**src/rtl/mem_access_unit.sv**
```systemverilog
// mem_access_unit: initiator side of the data-RAM interface. Takes one load or
// store at a time from the datapath and issues word-wide RAM reads/writes.
// Sub-word loads are lane-extracted and extended; sub-word stores are done as
// read-modify-write. Misaligned/illegal/out-of-range requests never touch RAM.
//
// state | meaning
// IDLE  | ready for a request
// READ  | RAM read strobe; fetched word feeds load result or store merge
// WRITE | RAM write strobe with the full word to commit
// RESP  | one-cycle response pulse
module mem_access_unit #(
  parameter int RAM_WORDS = 16
) (
  input  logic        clk,
  input  logic        rst_n,
  input  logic        req_valid,
  output logic        req_ready,
  input  logic        req_write,
  input  logic [1:0]  req_size,
  input  logic        req_unsigned,
  input  logic [31:0] req_addr,
  input  logic [31:0] req_wdata,
  output logic        resp_valid,
  output logic        resp_err,
  output logic [31:0] resp_rdata,
  output logic        read_ram,
  output logic        write_ram,
  output logic [31:0] ram_addr,
  output logic [31:0] ram_write_data,
  input  logic [31:0] ram_out
);

  typedef enum logic [1:0] {IDLE, READ, WRITE, RESP} state_t;

  state_t      state_q, state_d;
  logic        write_q, write_d;
  logic [1:0]  size_q, size_d;
  logic        uns_q, uns_d;
  logic [1:0]  lane_q, lane_d;
  logic [15:0] wdata_q, wdata_d;
  logic        err_q, err_d;
  logic [31:0] rdata_q, rdata_d;
  logic [31:0] ram_addr_q, ram_addr_d;
  logic [31:0] ram_wdata_q, ram_wdata_d;

  logic accept;
  logic req_err;

  // Select the addressed lane of a RAM word and extend it to 32 bits.
  function automatic logic [31:0] load_extract(input logic [31:0] word,
                                               input logic [1:0]  size,
                                               input logic [1:0]  lane,
                                               input logic        uns);
    logic [7:0]  b;
    logic [15:0] h;
    logic [31:0] res;
    b = word[{lane, 3'b000} +: 8];
    h = word[{lane[1], 4'b0000} +: 16];
    case (size)
      2'b00:   res = uns ? {24'b0, b} : {{24{b[7]}}, b};
      2'b01:   res = uns ? {16'b0, h} : {{16{h[15]}}, h};
      default: res = word;
    endcase
    return res;
  endfunction

  // Replace only the addressed lane(s) of a fetched word with store data.
  function automatic logic [31:0] store_merge(input logic [31:0] word,
                                              input logic [15:0] wdata,
                                              input logic [1:0]  size,
                                              input logic [1:0]  lane);
    logic [31:0] res;
    res = word;
    if (size == 2'b00) res[{lane, 3'b000} +: 8] = wdata[7:0];
    else               res[{lane[1], 4'b0000} +: 16] = wdata;
    return res;
  endfunction

  assign accept = req_valid & req_ready;

  // Request legality: alignment, size encoding and word range.
  always_comb begin
    req_err = 1'b0;
    case (req_size)
      2'b00:   req_err = 1'b0;
      2'b01:   req_err = req_addr[0];
      2'b10:   req_err = |req_addr[1:0];
      default: req_err = 1'b1;
    endcase
    if ({2'b00, req_addr[31:2]} >= 32'(RAM_WORDS)) req_err = 1'b1;
  end

  // Next-state and datapath updates; every register holds unless its state acts on it.
  always_comb begin
    state_d     = state_q;
    write_d     = write_q;
    size_d      = size_q;
    uns_d       = uns_q;
    lane_d      = lane_q;
    wdata_d     = wdata_q;
    err_d       = err_q;
    rdata_d     = rdata_q;
    ram_addr_d  = ram_addr_q;
    ram_wdata_d = ram_wdata_q;
    case (state_q)
      IDLE: begin
        if (accept) begin
          write_d = req_write;
          size_d  = req_size;
          uns_d   = req_unsigned;
          lane_d  = req_addr[1:0];
          wdata_d = req_wdata[15:0];
          err_d   = req_err;
          if (req_err) begin
            rdata_d = 32'h0;
            state_d = RESP;
          end else begin
            ram_addr_d = {2'b00, req_addr[31:2]};
            if (req_write && req_size == 2'b10) begin
              ram_wdata_d = req_wdata;
              state_d     = WRITE;
            end else begin
              state_d = READ;
            end
          end
        end
      end
      READ: begin
        if (write_q) begin
          ram_wdata_d = store_merge(ram_out, wdata_q, size_q, lane_q);
          state_d     = WRITE;
        end else begin
          rdata_d = load_extract(ram_out, size_q, lane_q, uns_q);
          state_d = RESP;
        end
      end
      WRITE: begin
        rdata_d = 32'h0;
        state_d = RESP;
      end
      default: state_d = IDLE;
    endcase
  end

  // State and datapath registers with synchronous active-low reset.
  always_ff @(posedge clk) begin
    if (!rst_n) begin
      state_q     <= IDLE;
      write_q     <= 1'b0;
      size_q      <= 2'b00;
      uns_q       <= 1'b0;
      lane_q      <= 2'b00;
      wdata_q     <= 16'h0;
      err_q       <= 1'b0;
      rdata_q     <= 32'h0;
      ram_addr_q  <= 32'h0;
      ram_wdata_q <= 32'h0;
    end else begin
      state_q     <= state_d;
      write_q     <= write_d;
      size_q      <= size_d;
      uns_q       <= uns_d;
      lane_q      <= lane_d;
      wdata_q     <= wdata_d;
      err_q       <= err_d;
      rdata_q     <= rdata_d;
      ram_addr_q  <= ram_addr_d;
      ram_wdata_q <= ram_wdata_d;
    end
  end

  // Strobes are gated by rst_n so nothing reaches the RAM during reset.
  assign req_ready      = (state_q == IDLE) & rst_n;
  assign read_ram       = (state_q == READ) & rst_n;
  assign write_ram      = (state_q == WRITE) & rst_n;
  assign resp_valid     = (state_q == RESP);
  assign resp_err       = err_q;
  assign resp_rdata     = rdata_q;
  assign ram_addr       = ram_addr_q;
  assign ram_write_data = ram_wdata_q;

endmodule

```
**config.mk**
```make
export PLATFORM = asap7
export DESIGN_NAME = mem_access_unit
export DESIGN_NICKNAME = d
export VERILOG_FILES = /design/src/rtl/mem_access_unit.sv
export SDC_FILE = /design/constraint.sdc
export NUM_CORES = 1
export LEC_CHECK = 0
export BUFFER_PORTS_ARGS = -buffer_cell BUFx2_ASAP7_75t_R
export CORE_ASPECT_RATIO = 0.7
export CORE_MARGIN = 0.5
export CORE_UTILIZATION = 30
export CORNER = TC
export CTS_CLUSTER_DIAMETER = 10
export CTS_CLUSTER_SIZE = 14
export DETAILED_ROUTE_END_ITERATION = 16
export GPL_TIMING_DRIVEN = 0
export HOLD_SLACK_MARGIN = 3.0
export PLACE_DENSITY_LB_ADDON = 0.08
export SLEW_MARGIN = 5
export SYNTH_ARGS = -nofsm -noshare
export SYNTH_HDL_FRONTEND = slang
export SYNTH_SLANG_ARGS = --single-unit
```
**constraint.sdc**
```tcl
# times in ps, capacitances in fF
create_clock -name clk -period 455 [get_ports clk]
set_input_delay 68.25 -clock clk [delete_from_list [all_inputs] [get_ports clk]]
set_output_delay 68.25 -clock clk [all_outputs]
set_load 5 [all_outputs]
```
# Word level (Yosys, flattened, before mapping)
# Index checks and enable logic that the tools add are counted.
[classes] order_cmp=1 n_bitwise=5 reduce_logical=11 shifts=6 add_sub_neg=2 eq_ne=12 mux=22
[op_table] operator="32-bit two-way mux" count=10
[op_table] operator="32-bit one-hot mux with 2 select lines" count=2
[op_table] operator="32-bit one-hot mux with 3 select lines" count=1
[op_table] operator="32-bit bitwise mux" count=2
[op_table] operator="16-bit by 7-bit variable shift with 32-bit output, first input constant" count=1
[op_table] operator="8-bit by 7-bit variable shift with 32-bit output, first input constant" count=1
[op_table] operator="16-bit by 7-bit variable part select with 32-bit output" count=1
[op_table] operator="32-bit by 6-bit variable part select with 16-bit output" count=1
[op_table] operator="32-bit by 6-bit variable part select with 8-bit output" count=1
[op_table] operator="8-bit by 7-bit variable part select with 32-bit output" count=1
[op_table] operator="30-bit by 5-bit >= comparator with 1-bit output, second input constant" count=1
[op_table] operator="5-bit negator with 7-bit output" count=2
[op_table] operator="2-bit != test, second input constant" count=6
[op_table] operator="2-bit by 1-bit equality test with 1-bit output, second input constant" count=3
[op_table] operator="2-bit equality test, second input constant" count=3
[op_table] operator="2-bit logical NOT" count=3
[op_table] operator="2-bit two-way mux" count=3
[op_table] operator="2-bit one-hot mux with 3 select lines" count=1
[op_table] operator="5-bit AND reduction" count=1
[op_table] operator="1-bit AND" count=4
[op_table] operator="4-bit AND reduction" count=1
[op_table] operator="1-bit one-hot mux with 3 select lines" count=1
[op_table] operator="3-bit AND reduction" count=1
[op_table] operator="3-bit nonzero test" count=1
[op_table] operator="other kinds (6)" count=7
[word_totals] wordCells=69 in_bits=103 reg_bits=119 out_inout_bits=101

# Depth between registers and ports, before layout
# Gate-level depths: netlist of run 1.
[depth] depth_word=6 ltp_mapped=9 mapped_depth_nobuf=5

# Least setup slack after synthesis of run 1
# Ideal clock, no wire load.
[synth_timing] path_type="input -> register" from="input req_addr[15]" to="register rdata_q[24] (netlist: resp_rdata[24])" path_stages=7 setup_ps=20.4 n_path_buf=2 arrival_ps=291.8 setup_slack_ps=142.7 required_time_ps=434.6 path_cell_list="OR4x1 OR3x1 OR4x1 BUFx3 OAI21x1 BUFx6f AO32x2"
[synth_via] elab_chain_cells=4
[synth_lines] item="start, declared" line="21" rtl="input logic [31:0] req_addr,"
[synth_lines] item="30-bit by 5-bit >= comparator with 1-bit output" line="90" rtl="if ({2'b00, req_addr[31:2]} >= 32'(RAM_WORDS)) req_err = 1'b1;"
[synth_lines] item="1-bit two-way mux" line="90"
[synth_lines] item="2-bit != test (no source line)"
[synth_lines] item="4-bit AND reduction (no source line)"
[synth_lines] item="end signal, assigned" line="166" rtl="rdata_q <= rdata_d;"
[synth_lines] item="end, declared" line="42" rtl="logic [31:0] rdata_q, rdata_d;"
# Every way passes these cells.
# A chain may end at the register's enable or synchronous reset.

# Worst setup path after layout of run 1
[layout_timing] from="register state_q[1]" to="output read_ram"
[layout_via] elab_chain_cells=2
[layout_lines] item="start, declared" line="35" rtl="state_t state_q, state_d;"
[layout_lines] item="start signal, assigned" line="159" rtl="state_q <= state_d;"
[layout_lines] item="2-bit by 1-bit equality test with 1-bit output" line="174" rtl="assign read_ram = (state_q == READ) & rst_n;"
[layout_lines] item="1-bit AND" line="174"
[layout_lines] item="end, declared" line="26" rtl="output logic read_ram,"
# Every way passes these cells.

==> reports/qor.csv, run 1 <==
metric,value,unit
outcome,"finished, final reports clean",
synth_cells,823,
synth-seq-cells,119,
min_period,415,ps
clkLatencyLatePin,79,ps
grt_max_degree,17,
path_max_fanout,10,
final_cell_area,126,sq um
final_common_cell,BUFx2,
rsz0062_at_grt,no,
drc,0,
maxSlewViolCount,0,
cts_setup_buffers,0,
core,327,sq um
start_util,0.303,
crit_required,387,ps
final_cell_mix,"264 x BUFx2, 130 x INVx1, 119 x DFFHQNx1, 79 x AO21x1, 66 x OA211x2",
routed_via_density,7.60,
layout.nets,1146,
grt.total_usage,0.106,
die_area,369,sq um
drv_cap,0,
syn_area_per_cell,0.121,sq um
endpoint_kind,output pin,
max_freq,2410,MHz
clock_skew,6.10,ps
path_class,flip-flop to output pin,
max_slew.worst_pin.slew,109,ps
slowest_delay,53,ps
port_buffers,200,
ant_nets,0,
yosys_warnings,1,
ir_drop,5.12,mV
startpoint_type,flip-flop,
setup_tns,0,ps
syn_area,99.3,sq um
hold_violations,0,
post-route-period-util,0.912,
setup_viol,0,
first_pass_iters,4,
gr-total-overflow,0,
htreeDepth,4,
leakage,0.123,uW
min_path_type,input pin to flip-flop,
yosysUniqueCellTypes,34,
numCtsBuffers,17,
ctsResizeCount,0,
clock_path_buffers,2,
crit_slowest_cell,DFFHQNx1,
path_clk_slew,12,ps
first_iter_violations,209,
cts.sinks,119,
grt_pass1_vias,7899,
cts-root-buf,BUFx8,
synth_top_area_frac,0.349,
die_x,22.7,um
power_density,8800,nW/um^2
cts_hold_buf,0,
hpwlAfterDp,2.57,mm
area_growth,26.5,%
wl_per_cell,2.79,um
rows,56,
dieHeight,16.2,um
diodes,0,
crit_chain,BUFx6f > INVx1 > OR3x1 > INVx1 > BUFx2 > BUFx2,
worst-endpoint-arrival,347,ps
vias,8871,
cts_tree,built,
drive_gt1_frac,0.473,
ys_top_cells_by_area,"DFFHQNx1 35%, OA211x2 7.8%, AO21x1 7.0%",
place_congestion,0.605,
yosysSeqAreaShare,0.349,
synth_area_leader_cell,DFFHQNx1,
grt_pass1_wl,4.66,mm
max-slew-margin-rel,0.660,
routed_wl,3.25,mm
ioPinCount,204,
dpl_cell_area,117,sq um
## logic make-up after synthesis
family | count (synthesis) | synth area share
compound gates | 311 | 0.360
flops | 119 | 0.349
buf+inv | 205 | 0.119
other cells | 1 | 0.000440
simple gates | 187 | 0.171
## critical path, delay by kind of cell, from the launching register on
| kind | cells | cell delay (ps) |
|---|---|---|
| buffers and inverters | 5 | 157 |
| DFF | 1 | 53 |
| and+or+nand+nor | 1 | 53 |
## synth_stat cells
cell type,number
AND2x2,42
AND3x1,38
AND4x1,3
AND5x1,4
AO211x2,2
AO21x1,79
AO21x2,20
AO221x1,22
AO22x1,4
AO31x2,1
AO32x1,25
AO32x2,2
AOI211x1,7
AOI21x1,2
AOI22x1,7
BUFx2,63
BUFx3,3
BUFx6f,9
DFFHQNx1,119
INVx1,130
NAND2x1,20
NAND2x2,1
NOR2x1,35
NOR3x1,2
OA211x2,66
OA21x2,47
OA31x2,8
OAI21x1,12
OAI22x1,7
OR2x2,4
OR3x1,20
OR4x1,17
OR5x1,1
TIELOx1,1
## final cells by class
| cell class | instances | area (sq um) |
|---|---|---|
| Fill cell | 1734 | 202 |
| Buffer | 75 | 6.17 |
| Multi-Input combinational cell | 498 | 52.7 |
| Clock buffer | 28 | 8.03 |
| Tie cell | 2 | 0.0875 |
| Sequential cell | 119 | 34.7 |
| Timing Repair Buffer | 200 | 14.6 |
| Inverter | 130 | 5.69 |
| Tap cell | 112 | 3.27 |
| Clock inverter | 4 | 0.365 |
## worst paths after layout
| path | depth (start not counted) | end | slack (ps) | start |
|---|---|---|---|---|
| setup / recovery | 6 | read_ram | 40 | state_q[1] |
| hold / removal | 2 | uns_q | 11 | req_unsigned |
| setup reg to reg | 9 | ram_write_data[17] | 120 | state_q[0] |
| hold reg to reg | 1 | resp_rdata[2] | 53 | resp_rdata[2] |
## per-layer routing
layer	global-route usage	up-vias	wire (um)
M1	-	3338	-
M2	0.289	4774	1530
M3	0.168	595	1270
M4	0.0390	164	314
M5	0.0311	0	144
M6	0	0	0
M7	0	-	0
## through the flow
stage                     cells  utilization  power [uW]  hold WS, ps  setup slack (ps)
after floorplan             824            -         513         51.0               143
after global placement     1136        0.358         575         52.7              79.5
after detailed placement   1136        0.358         574         52.7              79.3
after CTS                  1168        0.384        1110         7.32              37.0
after global routing       1168        0.384        1130         6.25              20.9
final                      1168        0.384        1110         11.3              40.1
## registers in the layout (all words and copies together), names as in the netlist
signal and cells:
ram_addr 30, resp_rdata 32, resp_err 1, wdata_q 16, state_q 2, size_q 2
uns_q 1, write_q 1, ram_write_data 32, lane_q 2
## report_power, final
part	total [uW]	internal (uW)	switching, uW	leakage (uW)
sequential	343	336	7.18	0.0263
combinational	223	96.8	126	0.0834
clock	539	379	160	0.0131
Note: power is estimated with default switching activity, not from simulation.
==> run 2, diff against run 1 <==
--- a/config.mk
+++ b/config.mk
@@ -5,7 +5,6 @@
 export SDC_FILE = /design/constraint.sdc
 export NUM_CORES = 1
 export LEC_CHECK = 0
-export BUFFER_PORTS_ARGS = -buffer_cell BUFx2_ASAP7_75t_R
 export CORE_ASPECT_RATIO = 0.7
 export CORE_MARGIN = 0.5
 export CORE_UTILIZATION = 30
@@ -13,6 +12,7 @@
 export CTS_CLUSTER_DIAMETER = 10
 export CTS_CLUSTER_SIZE = 14
 export DETAILED_ROUTE_END_ITERATION = 16
+export DONT_BUFFER_PORTS = 1
 export GPL_TIMING_DRIVEN = 0
 export HOLD_SLACK_MARGIN = 3.0
 export PLACE_DENSITY_LB_ADDON = 0.08
==> run 2 against run 1 <==
Via count is 6.7% lower. Routed wire length is 0.15% lower. Die area stayed put. Hold slack worse by 0.47 ps. First-iteration DRC count is 34% higher. Sequential share of layout area is 3.5 points higher.
==> reports/qor.csv, run 2 (synthesis gave the netlist of run 1 again) <==
metric,value,unit,change
outcome,"finished, final reports clean",,unchanged
first_iter_violations,281,,was 209
routed_wl,3.25,mm,about the same
place_congestion,0.610,,was 0.605
slowest_delay,53,ps,about the same
power_density,9060,nW/um^2,was 8800 nW/um^2
hpwlAfterDp,2.61,mm,was 2.57 mm
crit_buf_inv,4,,was 5
p_sw,280,uW,was 294 uW
setup_viol,0,,unchanged
drv_cap,0,,unchanged
die_area,369,sq um,unchanged
vias,8273,,was 8871
grt_pass1_wl,4.59,mm,was 4.66 mm
pre_cts_ws,101,ps,was 79.3 ps
crit_chain,BUFx6f > INVx1 > OR3x1 > INVx1 > BUFx2,,was BUFx6f > INVx1 > OR3x1 > INVx1 > BUFx2 > BUFx2
ctsResizeCount,0,,unchanged
grt.total_usage,0.105,,was 0.106
crit_slowest_cell,OR3x1,,was DFFHQNx1
dieHeight,16.2,um,unchanged
grt_max_degree,17,,unchanged
port_buffers,0,,was 200
path_clk_slew,12,ps,about the same
ir_drop,4.31,mV,was 5.12 mV
hold_violations,0,,unchanged
die_x,22.7,um,unchanged
layout.nets,968,,was 1146
r2r_start,state_q[0],,unchanged
cp_common_cell,INVx1,,
max-slew-margin-rel,0.632,,was 0.660
leakage,0.103,uW,was 0.123 uW
worst-endpoint-arrival,324,ps,was 347 ps
routed-wl-m4,451,um,was 314 um
min_path_type,input pin to flip-flop,,unchanged
wl_per_cell,3.28,um,was 2.79 um
cts.sinks,119,,unchanged
grt_pass1_vias,7453,,was 7899
diodes,0,,unchanged
path_max_fanout,10,,unchanged
seqCellArea,34.7,sq um,unchanged
htreeDepth,4,,unchanged
fillers,1607,,was 1734
p_int,731,uW,was 812 uW
numCtsBuffers,17,,unchanged
post-route-period-util,0.862,,was 0.912
hold_ws,10.8,ps,was 11.3 ps
p_clk_frac,0.469,,was 0.488
seqPwrFrac,0.340,,was 0.311
startpoint_type,flip-flop,,unchanged
drt-m2-wl,1.32,mm,was 1.53 mm
cts-root-buf,BUFx8,,unchanged
critPathLaunch,state_q[1],,unchanged
ioPinCount,204,,unchanged
max_slew.worst_pin.slew,118,ps,was 109 ps
drc,0,,unchanged
utilization,0.341,,was 0.384
drive_gt1_frac,0.367,,was 0.473
first_pass_iters,4,,unchanged
multi_input_area,52.7,sq um,unchanged
min_from,req_unsigned,,unchanged
setup_tns,0,ps,unchanged
final_cell_mix,"130 x INVx1, 119 x DFFHQNx1, 86 x BUFx2, 79 x AO21x1, 66 x OA211x2",,"was 264 x BUFx2, 130 x INVx1, 119 x DFFHQNx1, 79 x AO21x1, 66 x OA211x2"
maxSlewViolCount,0,,unchanged
max_freq,2550,MHz,was 2410 MHz
core,327,sq um,unchanged
final_common_cell,INVx1,,was BUFx2
path_class,flip-flop to output pin,,unchanged
fin_ws,62.8,ps,was 40.1 ps
ant_nets,0,,unchanged
gr-total-overflow,0,,unchanged
crit_required,387,ps,about the same
clock_path_buffers,2,,unchanged
wl_m3,1.29,mm,was 1.27 mm
clkLatencyLatePin,80,ps,was 79 ps
area_growth,12.3,%,was 26.5%
rsz0062_at_grt,no,,unchanged
endpoint_kind,output pin,,unchanged
start_util,0.303,,unchanged
p_comb_frac,0.191,,was 0.202
rows,56,,unchanged
swShare,0.277,,was 0.266
routed_via_density,8.36,,was 7.60
cts_tree,built,,unchanged
cp_top_family,buffers and inverters,,unchanged
min_period,392,ps,was 415 ps
clock_skew,7.37,ps,was 6.10 ps
==> run 2: final cells by class <==
class	instances	area share
Clock inverter	8	0.00601
Clock buffer	24	0.0597
Buffer	75	0.0553
Tie cell	2	0.000784
Timing Repair Buffer	22	0.0144
Tap cell	112	0.0293
Multi-Input combinational cell	498	0.472
Inverter	130	0.0510
Sequential cell	119	0.311
==> run 2: power groups by stage <==
| stage | logic, uW | clock network, uW | registers [uW] |
|---|---|---|---|
| 6_report | 193 | 474 | 343 |
| 5_1_grt | 201 | 491 | 344 |
| 4_1_cts | 192 | 479 | 344 |
| 3_5_place_dp | 188 | 0 | 352 |
| 3_3_place_gp | 187 | 0 | 352 |
| 2_1_floorplan | 162 | 0 | 350 |
==> run 2: metrics by stage <==
stage                     total power [uW]  area, sq um  instances
after floorplan                        513         99.3        824
after global placement                 539          103        936
after detailed placement               540          103        936
after CTS                             1020          112        990
after global routing                  1040          112        990
final                                 1010          112        990
==> run 2: layer usage <==
layer  up-vias  GRT usage  share of wire
M7           -          0              0
M6           0          0              0
M5           2     0.0373          0.057
M4         183     0.0625           0.14
M3         679      0.174           0.40
M2        4427      0.250           0.41
M1        2982          -              -
==> run 2: worst reg2reg max path, stage by stage (launching register included) <==
cell,delay [ps]
DFFHQNx1,53
BUFx6f,24
AND3x1,29
BUFx6f,23
NAND2x2,22
OR4x1,49
BUFx6f,26
OAI21x1,40
BUFx6f,34
AO21x2,23
==> run 2: final timing paths <==
| kind | end | slack [ps] | depth (start not counted) |
|---|---|---|---|
| worst min-delay path | uns_q | 11 | 2 |
| worst max-delay path | read_ram | 63 | 5 |
| worst min register to register | resp_rdata[3] | 53 | 1 |
| worst max register to register | ram_write_data[2] | 117 | 9 |
==> run 2: what timing repair did <==
action	in CTS	in global routing
hold buffers	22	0
setup buffers	0	0
endpoints found under the hold margin	22	0
